$ cat config.mk
export PLATFORM = asap7
export DESIGN_NAME = airi5c_dmi_arbiter
export DESIGN_NICKNAME = d
export VERILOG_FILES = /design/src/rtl/airi5c_dmi_arbiter.sv
export SDC_FILE = /design/constraint.sdc
export NUM_CORES = 1
export LEC_CHECK = 0
export BUFFER_PORTS_ARGS = -buffer_cell BUFx4_ASAP7_75t_R
export CELL_PAD_IN_SITES_DETAIL_PLACEMENT = 1
export CELL_PAD_IN_SITES_GLOBAL_PLACEMENT = 2
export CORE_ASPECT_RATIO = 0.75
export CORE_MARGIN = 3
export CORE_UTILIZATION = 32
export CORNER = WC
export DETAILED_ROUTE_END_ITERATION = 8
export PLACE_DENSITY_LB_ADDON = 0.12
export SYNTH_ARGS = -nofsm -noshare
export SYNTH_HDL_FRONTEND = slang
export SYNTH_SLANG_ARGS = --single-unit
$ cat constraint.sdc
# times in ps, capacitances in fF
create_clock -name clk -period 390 [get_ports clk]
set_input_delay 39 -clock clk [delete_from_list [all_inputs] [get_ports clk]]
set_output_delay 39 -clock clk [all_outputs]
set_load 1 [all_outputs]
$ cat src/rtl/airi5c_dmi_arbiter.sv
// airi5c_dmi_arbiter
// Shares the single DMI bus between two debug requesters (port 0: JTAG DTM,
// port 1: secondary debug bridge). Each port hands over one-cycle request
// pulses that are latched into a one-deep slot. Slots are granted round-robin
// and exactly one DMI transaction is in flight at a time. After the Debug
// Module drops dmi_dm_busy, the response goes back to the granted port.
//
// Optional build macro: AIRI5C_DMI_ARB_TIMEOUT_EN
//   When defined, a WAIT that sees dmi_dm_busy high for TIMEOUT_CYCLES cycles
//   is forced to complete with rdata=0 and error=1.
//   When undefined, WAIT is unbounded.
//
// Ports
//   clk, reset                     clock, synchronous active-high reset
//   mX_en/wen/addr/wdata           request pulse plus qualifiers (X = 0, 1)
//   mX_rdata/error                 response, held until the next response
//   mX_rsp_valid, mX_overrun       one-cycle pulses: response updated / request dropped
//   mX_busy                        request pending or in service
//   dmi_addr/wdata/en/wen          transaction towards the Debug Module
//   dmi_rdata/error/dm_busy        response from the Debug Module
module airi5c_dmi_arbiter #(
  parameter int ADDR_W         = 7,
  parameter int DATA_W         = 32,
  parameter int TIMEOUT_CYCLES = 1024
) (
  input  logic              clk,
  input  logic              reset,
  input  logic              m0_en,
  input  logic              m0_wen,
  input  logic [ADDR_W-1:0] m0_addr,
  input  logic [DATA_W-1:0] m0_wdata,
  output logic [DATA_W-1:0] m0_rdata,
  output logic              m0_error,
  output logic              m0_rsp_valid,
  output logic              m0_busy,
  output logic              m0_overrun,
  input  logic              m1_en,
  input  logic              m1_wen,
  input  logic [ADDR_W-1:0] m1_addr,
  input  logic [DATA_W-1:0] m1_wdata,
  output logic [DATA_W-1:0] m1_rdata,
  output logic              m1_error,
  output logic              m1_rsp_valid,
  output logic              m1_busy,
  output logic              m1_overrun,
  output logic [ADDR_W-1:0] dmi_addr,
  output logic [DATA_W-1:0] dmi_wdata,
  output logic              dmi_en,
  output logic              dmi_wen,
  input  logic [DATA_W-1:0] dmi_rdata,
  input  logic              dmi_error,
  input  logic              dmi_dm_busy
);

  typedef enum logic [1:0] {S_IDLE, S_ISSUE, S_WAIT, S_RESP} state_t;

  if (TIMEOUT_CYCLES < 2) begin : g_bad_timeout
    $error("TIMEOUT_CYCLES must be at least 2");
  end

  state_t                   state, state_nxt;
  logic                     gnt, gnt_nxt;   // port owning the current transaction
  logic                     ptr;            // port favoured when both are pending
  logic                     grant_vld, grant_port, rsp_take, timeout_hit;
  logic [1:0]               en, in_wen, pend, pend_nxt, acc, drop, in_svc, busy_nxt;
  logic [1:0][ADDR_W-1:0]   in_addr, req_addr;
  logic [1:0][DATA_W-1:0]   in_wdata, req_wdata, rsp_rdata;
  logic [1:0]               req_wen, rsp_error, rsp_valid, busy, overrun;

  assign en       = {m1_en, m0_en};
  assign in_wen   = {m1_wen, m0_wen};
  assign in_addr  = {m1_addr, m0_addr};
  assign in_wdata = {m1_wdata, m0_wdata};

`ifdef AIRI5C_DMI_ARB_TIMEOUT_EN
  localparam int CNT_W = $clog2(TIMEOUT_CYCLES);
  logic [CNT_W-1:0] to_cnt;

  // Counter holds the number of busy WAIT cycles already seen, so the
  // TIMEOUT_CYCLES-th busy cycle is the one that forces the response.
  assign timeout_hit = dmi_dm_busy && (to_cnt == CNT_W'(TIMEOUT_CYCLES - 1));

  always_ff @(posedge clk) begin
    if (reset)                             to_cnt <= '0;
    else if (state == S_ISSUE)             to_cnt <= '0;
    else if (state == S_WAIT && dmi_dm_busy) to_cnt <= to_cnt + 1'b1;
  end
`else
  assign timeout_hit = 1'b0;
`endif

  assign rsp_take = (state == S_WAIT) && (!dmi_dm_busy || timeout_hit);

  always_comb begin
    grant_vld  = (state == S_IDLE) && (|pend);
    grant_port = (&pend) ? ptr : pend[1];
    gnt_nxt    = grant_vld ? grant_port : gnt;
    state_nxt  = state;
    case (state)
      S_IDLE:  if (grant_vld) state_nxt = S_ISSUE;
      S_ISSUE: state_nxt = S_WAIT;
      S_WAIT:  if (rsp_take) state_nxt = S_RESP;
      S_RESP:  state_nxt = S_IDLE;
      default: state_nxt = S_IDLE;
    endcase
    for (int i = 0; i < 2; i++) begin
      // RESP is not "in service": a port may re-request alongside its rsp_valid.
      in_svc[i]   = (gnt == 1'(i)) && (state == S_ISSUE || state == S_WAIT);
      acc[i]      = en[i] & ~pend[i] & ~in_svc[i];
      drop[i]     = en[i] & ~acc[i];
      pend_nxt[i] = acc[i] | (pend[i] & ~(grant_vld && grant_port == 1'(i)));
      busy_nxt[i] = pend_nxt[i] | ((gnt_nxt == 1'(i)) && (state_nxt != S_IDLE));
    end
  end

  always_ff @(posedge clk) begin
    if (reset) begin
      state     <= S_IDLE;
      gnt       <= 1'b0;
      ptr       <= 1'b0;
      pend      <= '0;
      req_wen   <= '0;
      req_addr  <= '0;
      req_wdata <= '0;
      dmi_addr  <= '0;
      dmi_wdata <= '0;
      dmi_en    <= 1'b0;
      dmi_wen   <= 1'b0;
      rsp_rdata <= '0;
      rsp_error <= '0;
      rsp_valid <= '0;
      busy      <= '0;
      overrun   <= '0;
    end else begin
      state   <= state_nxt;
      gnt     <= gnt_nxt;
      pend    <= pend_nxt;
      busy    <= busy_nxt;
      overrun <= drop;
      // Strobes are loaded on the grant so they are high exactly in ISSUE.
      dmi_en  <= grant_vld;
      dmi_wen <= grant_vld & req_wen[grant_port];
      if (grant_vld) begin
        dmi_addr  <= req_addr[grant_port];
        dmi_wdata <= req_wdata[grant_port];
        // Pointer only moves on a contested grant, so a lone request does
        // not steal the next tie from the other port.
        if (&pend) ptr <= ~grant_port;
      end
      for (int i = 0; i < 2; i++) begin
        if (acc[i]) begin
          req_wen[i]   <= in_wen[i];
          req_addr[i]  <= in_addr[i];
          req_wdata[i] <= in_wdata[i];
        end
      end
      rsp_valid <= '0;
      if (rsp_take) begin
        rsp_valid[gnt] <= 1'b1;
        rsp_rdata[gnt] <= timeout_hit ? '0 : dmi_rdata;
        rsp_error[gnt] <= timeout_hit | dmi_error;
      end
    end
  end

  assign m0_rdata     = rsp_rdata[0];
  assign m0_error     = rsp_error[0];
  assign m0_rsp_valid = rsp_valid[0];
  assign m0_busy      = busy[0];
  assign m0_overrun   = overrun[0];
  assign m1_rdata     = rsp_rdata[1];
  assign m1_error     = rsp_error[1];
  assign m1_rsp_valid = rsp_valid[1];
  assign m1_busy      = busy[1];
  assign m1_overrun   = overrun[1];

endmodule

==> results of run 1 <==
==> per-layer routing <==
metal  vias up  routed length (µm)  GRT usage [%]
M5           6                 289           3.15
M7           -                   0              0
M6           0                   0              0
M2        4561                1340           12.0
M1        3402                   -              -
M3         367                1470           10.6
M4         192                 328           3.66
==> power groups by stage <==
stage | registers, µW | clock network (µW) | logic (µW)
6_report | 688 | 487 | 500
5_1_grt | 693 | 512 | 534
4_1_cts | 689 | 497 | 490
3_5_place_dp | 704 | 0 | 469
3_3_place_gp | 705 | 0 | 468
2_1_floorplan | 694 | 0 | 460
==> synthesized netlist by cell type, types with 3 or more instances <==
library cell and n:
DFFHQNx1 199, INVx1 118, OAI22x1 20, BUFx2 118, OA21x2 21, OA222x2 21, NAND2x1 147, NOR2x1 48
AND2x2 5, BUFx3 8, OA211x2 147, OR3x1 3, BUFx6f 87
==> path summary, 6_finish.rpt <==
path                           endpoint  depth (start not counted)  slack (ps)                       start
max           m1_rdata[28]$_SDFFE_PP0P_                          5           7         state[1]$_SDFF_PP0_
min           dmi_wdata[4]$_SDFFE_PP0P_                          3           7                       reset
max reg2reg   m1_rdata[28]$_SDFFE_PP0P_                          5           7         state[1]$_SDFF_PP0_
min reg2reg  dmi_wdata[11]$_SDFFE_PP0P_                          2         101  req_wdata[11]$_SDFFE_PP0P_
==> final cells by class <==
cell class | instances | share of cell area (%)
Multi-Input combinational cell | 427 | 29.0
Clock inverter | 4 | 0.185
Tap cell | 126 | 2.34
Clock buffer | 28 | 4.51
Inverter | 119 | 3.35
Sequential cell | 199 | 36.9
Timing Repair Buffer | 390 | 23.7
==> sequential cells by signal (all words and copies together), names as in the netlist, 2 cells and up <==
| name | cells |
|---|---|
| req_wdata | 64 |
| dmi_wdata | 32 |
| m0_rdata | 32 |
| m1_rdata | 32 |
| req_addr | 14 |
| dmi_addr | 7 |
| busy | 2 |
| overrun | 2 |
| pend | 2 |
| req_wen | 2 |
| rsp_error | 2 |
| rsp_valid | 2 |
| state | 2 |
==> cell families (layout without fill, tap and decap cells) <==
logic type / after synthesis / count (layout) / share of synthesized area [%]
AOI/OAI and AO/OA: 216 / 216 / 20.5
xor gates and xnor gates: 2 / 2 / 0.257
buffers and inverters: 332 / 541 / 20.8
DFF: 199 / 199 / 44.4
and+or+nand+nor: 209 / 209 / 14.1
==> what timing repair did <==
item                                    CTS  global route
endpoints found under the setup margin   32            89
pin swaps                                 0             2
hold buffers                            118             0
gates cloned                              0             1
hold endpoints to repair                149             0
setup buffers                             1             9
gates resized for setup                   1            11
==> per-stage QoR <==
step	cell area [µm²]	TNS (ps)	cells
finish	157	0	1293
global route	157	-51.2	1293
detailed placement	140	0	1132
CTS	156	0	1283
global placement	140	0	1132
floorplan	131	-404	958
==> worst max-delay path: stages, from the launching register on <==
cell and delay (ps):
DFFHQNx1 99, BUFx3 47, OR4x1 70, BUFx10 56, NAND2x1 27, OA211x2 41
==> reports/results.ini, run 1 <==
[status]
outcome=finished clean

[sta]
setup_viol=0
timing.final.ws_setup_ps=7.34
drv_slew=0
rsz0062_at_grt=yes
fmax_mhz=2610
final.period_utilization_pct=98.1
whs_ps=7.20
finClkSkew_ps=8.01
worst_slew_pin_slew_ps=134
maxSlewHeadroom_pct=58.2
hold_viol=0
period_needed_ps=383

[cells_and_area]
syn_to_final_growth_pct=20.3
final-seq-area_um2=58.0
fill_cells=2325
final_cell_mix=BUFx4, DFFHQNx1, OA211x2, NAND2x1, BUFx2
layout-drive-gt1-share_pct=53.2
layout.nets=1272
diodes=0
multiInputGateArea_um2=45.5
fin_util_pct=39.7
final_common_cell=BUFx4

[clocking]
cts_made_buffers=17
cts_buffer_depth=2
clock_sinks=199
clock_latency_ps=115
h-tree-depth=4
root_buffer=BUFx8
cts_tree=built
clkSlewWorstSetupHoldPaths_ps=21

[synth]
synth_seq_cells=199
avgSynthCellArea_um2=0.136
synth_top_area_cell=DFFHQNx1
netlist_instances=958
synthFlopType=DFFHQNx1
async_reset_ff_share_pct=0
synthTopCellsByArea=DFFHQNx1, OA211x2, NAND2x1, BUFx6f, BUFx2
seq_area_frac_synth_pct=44.4
synth_fp_nets=1076
synth_top_area_share_pct=44.4
synth.distinct_cells=24
synth_area_um2=131
yosysWarnings=1

[pwr]
p_leak_uw=2.31
combPwrFrac_pct=29.8
max-vdd-ir-drop_mv=4.01
p_total_uw=1680
power_density_mw_per_mm2=10700
p_switching_uw=476
intPower_uw=1200
sw_frac_of_total_pct=28.4
clock_power_share_pct=29.1
sequentialPowerShare_pct=41.1

[die]
die_height_um=23.5
die_x_um=29.3
coreArea_um2=396
io_pins=231
rows=63
dieArea_um2=690
initial_core_util_pct=33.0

[placed_design]
io_buffers=230
gp_congestion=0.512
place_hpwl_um=2480
dp_slack_ps=1.51

[worst_setup_path]
critPathMaxFanout=39
arrival_ps=474
path_class=reg -> reg
required_ps=481
crit_path_end_kind=flip-flop
startpoint_type=flip-flop

[worst_hold_path]
hp-class=in -> reg

[run]
drv_cap=0

[drt]
wire_per_inst_um=2.66
vias=8528
viasPerCell=6.60
firstDrtPassIters=4
wirelength_um=3430
ant_nets=0
drtIter0Drc=124
drcViolationCount=0

[grt]
grt_pass1_vias=8251
grt_util_all_layers_pct=5.94
grt_pass1_wl_um=4980
grt_max_degree=41
overflow=0

No activity file was read; power rests on OpenSTA's default activity.
==> inputs of run 2 (changes only) <==
--- a/config.mk
+++ b/config.mk
@@ -10,7 +10,7 @@
 export CELL_PAD_IN_SITES_GLOBAL_PLACEMENT = 2
 export CORE_ASPECT_RATIO = 0.75
 export CORE_MARGIN = 3
-export CORE_UTILIZATION = 32
+export CORE_UTILIZATION = 30
 export CORNER = WC
 export DETAILED_ROUTE_END_ITERATION = 8
 export PLACE_DENSITY_LB_ADDON = 0.12
==> run 2 against run 1 <==
Effect of this change: critical path depth shrank 1; combinational power grew 2%; first-iteration DRC count rose by 30%; worst setup slack improved by 1.2 ps; register-to-register slack about the same; via count stayed put; clock skew is 1.2 ps higher; cell area up 1.1%; cell count rose by 0.62%; die area grew 5.1%; core utilization decreased by 2.6 points; sequential cell count did not move; largest power group unchanged.
==> reports/results.ini, run 2 (same netlist as run 1, synthesis figures left out) <==
[worst_setup_path]
worst-r2r-setup-slack_ps=9  ; about the same
regToRegStartpoint=state[1]$_SDFF_PP0_
required_ps=482  ; about the same
critPathBufInv=1  ; -1
startpoint_type=flip-flop
crit_path_end_kind=flip-flop
slowest_stage=DFFHQNx1
arrival_ps=473  ; about the same
path_class=reg -> reg
critPathCapture=rsp_error[0]$_SDFFE_PP0P_
reg2reg_depth=4  ; -1
crit_family=simple AND/OR/NAND/NOR gates
critical_path.startpoint=state[1]$_SDFF_PP0_
critPathMaxFanout=9  ; -77%
max_stage_delay_ps=114  ; +15 ps
cp_num_cells=4  ; -1
crit_path_cell_trace=OR4x1 > BUFx4 > NAND2x1 > OA211x2
rr_endpoint=rsp_error[0]$_SDFFE_PP0P_

[cells_and_area]
layout-drive-gt1-share_pct=53.3  ; +0.080 points
final_common_cell=BUFx4
diodes=0  ; unchanged
largest_register_ffs=64  ; unchanged
syn_to_final_growth_pct=21.6
instances_no_fill=1301  ; +0.62%
final_cell_mix=BUFx4, DFFHQNx1, OA211x2, NAND2x1, BUFx2
regMostFlops=req_wdata
layout.nets=1274  ; +0.16%

[sta]
hold_viol=0  ; unchanged
timing.final.ws_setup_ps=8.54  ; +1.21 ps
rsz0062_at_grt=yes
maxSlewHeadroom_pct=61.2  ; +2.9 points
period_needed_ps=381  ; -1.21 ps
worst_slew_pin_slew_ps=124  ; -9.37 ps
fmax_mhz=2620  ; +0.32%
finClkSkew_ps=9.19  ; +1.18 ps
final.period_utilization_pct=97.8  ; -0.31 points
whs_ps=8.33  ; +1.13 ps
setup_viol=0  ; unchanged
drv_slew=0  ; unchanged

[clocking]
clock_latency_ps=118  ; +4 ps
root_buffer=BUFx8
clock_sinks=199  ; unchanged
h-tree-depth=4  ; unchanged
cts_buffer_depth=2  ; unchanged
cts_made_buffers=17  ; unchanged
clkSlewWorstSetupHoldPaths_ps=23  ; +2 ps
cts_tree=built

[drt]
wl_m3_um=1500  ; +2.1%
vias=8528  ; unchanged
viasPerCell=6.55  ; -0.61%
ant_nets=0  ; unchanged
firstDrtPassIters=4  ; unchanged
wirelength_um=3500  ; +1.9%
wl_m2_um=1350  ; +0.45%
drtIter0Drc=161  ; +30%
drcViolationCount=0  ; unchanged
wire_per_inst_um=2.69  ; +1.3%
m4_wirelength_um=334  ; +1.8%

[pwr]
power_density_mw_per_mm2=10900  ; +2.5%
max-vdd-ir-drop_mv=4.07  ; +1.5%
p_leak_uw=2.34  ; +1.4%

[grt]
grt_util_all_layers_pct=5.74  ; -0.20 points
overflow=0  ; unchanged
grt_max_degree=42  ; +2.4%
grt_pass1_vias=8424  ; +2.1%
grt_pass1_wl_um=5050  ; +1.5%

[die]
die_x_um=30.1  ; +2.6%
io_pins=231  ; unchanged
dieArea_um2=725  ; +5.1%
coreArea_um2=428  ; +8.2%
initial_core_util_pct=30.5  ; -2.5 points
rows=66  ; +4.8%
die_height_um=24.1  ; +2.4%

[placed_design]
io_buffers=230  ; unchanged
dp.cells=1144  ; +1.1%
place_hpwl_um=2510  ; +0.93%
gp_congestion=0.523  ; +2.1%
dp_slack_ps=7.08  ; +5.57 ps

[status]
outcome=finished clean

[worst_hold_path]
hp-class=in -> reg

[run]
drv_cap=0  ; unchanged

## run 2: cell type report
type	instances	area, µm²
clock buffer	25	7.55
clock inverter	7	1.14
fill	2376	269
inverter	119	5.26
multi-input combinational	427	45.5
sequential	199	58.0
tap	132	3.85
timing repair buffer	392	37.6
## run 2: how the worst min path moves through the flow
stage,slack [ps],from,depth (start not counted),to
after detailed placement,86,m0_en,2,overrun[0]$_SDFF_PP0_
final,8,m0_wdata[10],3,req_wdata[10]$_SDFFE_PP0P_
after floorplan,42,m0_en,1,overrun[0]$_SDFF_PP0_
after CTS,1,m1_wdata[30],3,req_wdata[62]$_SDFFE_PP0P_
after global routing,0.8,m1_wdata[13],3,req_wdata[45]$_SDFFE_PP0P_
after global placement,86,m0_en,2,overrun[0]$_SDFF_PP0_
## run 2: layer usage
layer	up-vias	track usage, %	share of wire [%]
M3	375	10.4	43
M1	3407	-	-
M5	2	3.31	8.9
M6	0	0	0
M2	4563	11.3	39
M4	181	3.40	9.5
M7	-	0	0
## run 2: per-stage QoR
step	setup TNS, ps	utilization [%]	instance area (µm²)	total power, µW
after floorplan	-404	-	131	1150
after global placement	0	32.8	140	1190
after detailed placement	0	32.8	140	1190
after CTS	0	36.9	158	1740
after global routing	-15.0	37.1	159	1800
final	0	37.1	159	1740
## run 2: tightest hold or removal path: stages
cell and delay (ps):
BUFx2 23, BUFx4 37, OA211x2 47
## run 2: repair_timing
| action | CTS | global route |
|---|---|---|
| hold endpoints to repair | 149 | 0 |
| setup buffers | 0 | 3 |
| resized for setup | 0 | 12 |
| hold buffers | 119 | 0 |
| endpoints found under the setup margin | 0 | 104 |
## run 2: power breakdown
part | total [µW] | internal (µW) | switching [µW]
clock network | 540 | 336 | 204
logic | 510 | 274 | 234
registers | 686 | 627 | 59.4
==> inputs of run 3 (changes only) <==
--- a/config.mk
+++ b/config.mk
@@ -14,6 +14,7 @@
 export CORNER = WC
 export DETAILED_ROUTE_END_ITERATION = 8
 export PLACE_DENSITY_LB_ADDON = 0.12
+export SETUP_SLACK_MARGIN = 10.0
 export SYNTH_ARGS = -nofsm -noshare
 export SYNTH_HDL_FRONTEND = slang
 export SYNTH_SLANG_ARGS = --single-unit
==> run 3 against run 2 <==
Effect of this change: the flow now finishes with violations (negative setup slack); core utilization rose by 0.94 points; die area unchanged; first-iteration DRC count decreased by 7.5%; critical path depth increased by 3; total power rose by 0.42%; sequential share of layout area shrank 0.90 points; wire length increased by 5.8%; clock power decreased by 8.7%; worst setup slack got worse by 9.4 ps; largest power group unchanged.
==> reports/results.ini, run 3 (same netlist as run 1, synthesis figures left out) <==
[cells_and_area]
instances_no_fill=1324  ; +1.8%
fin_util_pct=38.1  ; +0.94 points
final_common_cell=BUFx4
final_cell_mix=BUFx4, DFFHQNx1, OA211x2, BUFx2, NAND2x1
diodes=0  ; unchanged
layout-drive-gt1-share_pct=55.8  ; +2.5 points
syn_to_final_growth_pct=24.7
regMostFlops=req_wdata
layout.nets=1297  ; +1.8%
largest_register_ffs=64  ; unchanged

[sta]
hold_viol=0  ; unchanged
maxSlewHeadroom_pct=56.7  ; -4.4 points
rsz0062_at_grt=yes
fmax_mhz=2560  ; -2.4%
period_needed_ps=391  ; +9.41 ps
setup_viol=1  ; +1
worst_slew_pin_slew_ps=138  ; +14.2 ps
drv_slew=0  ; unchanged
finClkSkew_ps=9.64  ; +0.448 ps
final.period_utilization_pct=100  ; +2.4 points
timing.final.ws_setup_ps=-0.870  ; -9.41 ps

[placed_design]
dp_slack_ps=2.17  ; -4.91 ps
place_hpwl_um=2540  ; +1.2%
gp_congestion=0.531  ; +1.5%
io_buffers=230  ; unchanged
dp.cells=1138  ; -0.52%

[clocking]
clock_sinks=199  ; unchanged
h-tree-depth=4  ; unchanged
clock_latency_ps=117  ; about the same
cts_tree=built
cts_buffer_depth=2  ; unchanged
cts_made_buffers=17  ; unchanged
root_buffer=BUFx8
clkSlewWorstSetupHoldPaths_ps=22  ; about the same

[worst_setup_path]
reg2reg_depth=7  ; +3
startpoint_type=flip-flop
worst-r2r-setup-slack_ps=-0.9  ; -9 ps
critPathMaxFanout=7  ; -2
regToRegStartpoint=state[0]$_SDFF_PP0_
rr_endpoint=m0_rdata[17]$_SDFFE_PP0P_
arrival_ps=484  ; +10 ps
crit_path_end_kind=flip-flop
required_ps=483  ; about the same
path_class=reg -> reg

[grt]
grt_pass1_wl_um=5050  ; about the same
overflow=0  ; unchanged
grt_util_all_layers_pct=5.73  ; -0.0069 points
grt_max_degree=54  ; +29%
grt_pass1_vias=8377  ; -0.56%

[pwr]
max-vdd-ir-drop_mv=3.70  ; -9.1%
clock_power_share_pct=28.3  ; -2.8 points
p_switching_uw=504  ; +1.5%
combPwrFrac_pct=32.2  ; +2.8 points
intPower_uw=1240  ; about the same
p_leak_uw=2.45  ; +4.6%
power_density_mw_per_mm2=10700  ; -2.1%
sequentialPowerShare_pct=39.5  ; about the same
sw_frac_of_total_pct=28.9  ; +0.32 points

[drt]
firstDrtPassIters=4  ; unchanged
wl_m3_um=1550  ; +3.0%
m4_wirelength_um=341  ; +2.1%
wl_m2_um=1530  ; +13%
wirelength_um=3700  ; +5.8%
drcViolationCount=0  ; unchanged
vias=8744  ; +2.5%
drtIter0Drc=149  ; -7.5%
ant_nets=0  ; unchanged
viasPerCell=6.60  ; +0.75%
wire_per_inst_um=2.80  ; +4.0%

[worst_hold_path]
hold_path.startpoint=reset
hold-path-cell-count=3  ; unchanged
hp-class=in -> reg
hold_end=dmi_wdata[1]$_SDFFE_PP0P_

[die]
dieArea_um2=725  ; unchanged
die_x_um=30.1  ; unchanged
io_pins=231  ; unchanged
coreArea_um2=428  ; unchanged
initial_core_util_pct=30.5  ; unchanged
die_height_um=24.1  ; unchanged
rows=66  ; unchanged

[run]
drv_cap=0  ; unchanged

[status]
violations=negative setup slack
outcome=finished, violations left

## run 3: worst max path at each step
stage	startpoint	endpoint	slack [ps]	cells past startpoint
floorplan	state[0]$_SDFF_PP0_	req_wdata[54]$_SDFFE_PP0P_	-5	5
global placement	state[0]$_SDFF_PP0_	dmi_addr[0]$_SDFFE_PP0P_	5	5
detailed placement	state[0]$_SDFF_PP0_	dmi_addr[3]$_SDFFE_PP0P_	2	5
CTS	state[0]$_SDFF_PP0_	dmi_addr[4]$_SDFFE_PP0P_	4	6
global route	state[0]$_SDFF_PP0_	m0_rdata[10]$_SDFFE_PP0P_	-7	7
finish	state[0]$_SDFF_PP0_	m0_rdata[17]$_SDFFE_PP0P_	-0.9	7
## run 3: critical path: stages (launching register included)
cell and delay [ps]:
DFFHQNx1 95, BUFx3 40, INVx3 11, OR4x2 81, BUFx6f 44, BUFx12f 36
NAND2x1 17, OA211x2 40
## run 3: area by class of cell
class,count,area [µm²]
fillers,2428,265
flip-flops and latches,199,58.0
clock buffers,25,6.82
clock inverters,7,0.816
inverters,119,5.28
well taps,132,3.85
multi-input cells,427,46.5
repair buffers,415,41.6
## run 3: power groups by stage
stage	Sequential (µW)	Combinational, µW	Clock, µW
2_1_floorplan	694	461	0
3_3_place_gp	706	464	0
3_5_place_dp	704	466	0
4_1_cts	688	501	503
5_1_grt	694	598	518
6_report	689	562	493
## run 3: stage by stage
| stage | setup TNS [ps] | total power [µW] | hold slack (ps) | area, µm² |
|---|---|---|---|---|
| after global routing | -153 | 1810 | 0.469 | 163 |
| after detailed placement | 0 | 1170 | 82.9 | 140 |
| after CTS | 0 | 1690 | 2.40 | 157 |
| final | -0.870 | 1740 | 7.12 | 163 |
| after floorplan | -404 | 1150 | 41.9 | 131 |
| after global placement | 0 | 1170 | 83.9 | 140 |
## run 3: repair_timing
action | CTS | global route
hold buffers | 118 | 3
setup buffers | 6 | 16
gates cloned | 0 | 12
pin swaps | 1 | 36
resized for setup | 13 | 80
endpoints found under the setup margin | 104 | 147
endpoints found under the hold margin | 149 | 3
## run 3: per-layer routing
| metal | global-route usage [%] | part of all wire [%] | vias up |
|---|---|---|---|
| M7 | 0 | 0 | - |
| M1 | - | - | 3453 |
| M5 | 3.07 | 7.7 | 2 |
| M4 | 3.47 | 9.2 | 177 |
| M2 | 11.9 | 41 | 4753 |
| M6 | 0 | 0 | 0 |
| M3 | 9.93 | 42 | 359 |
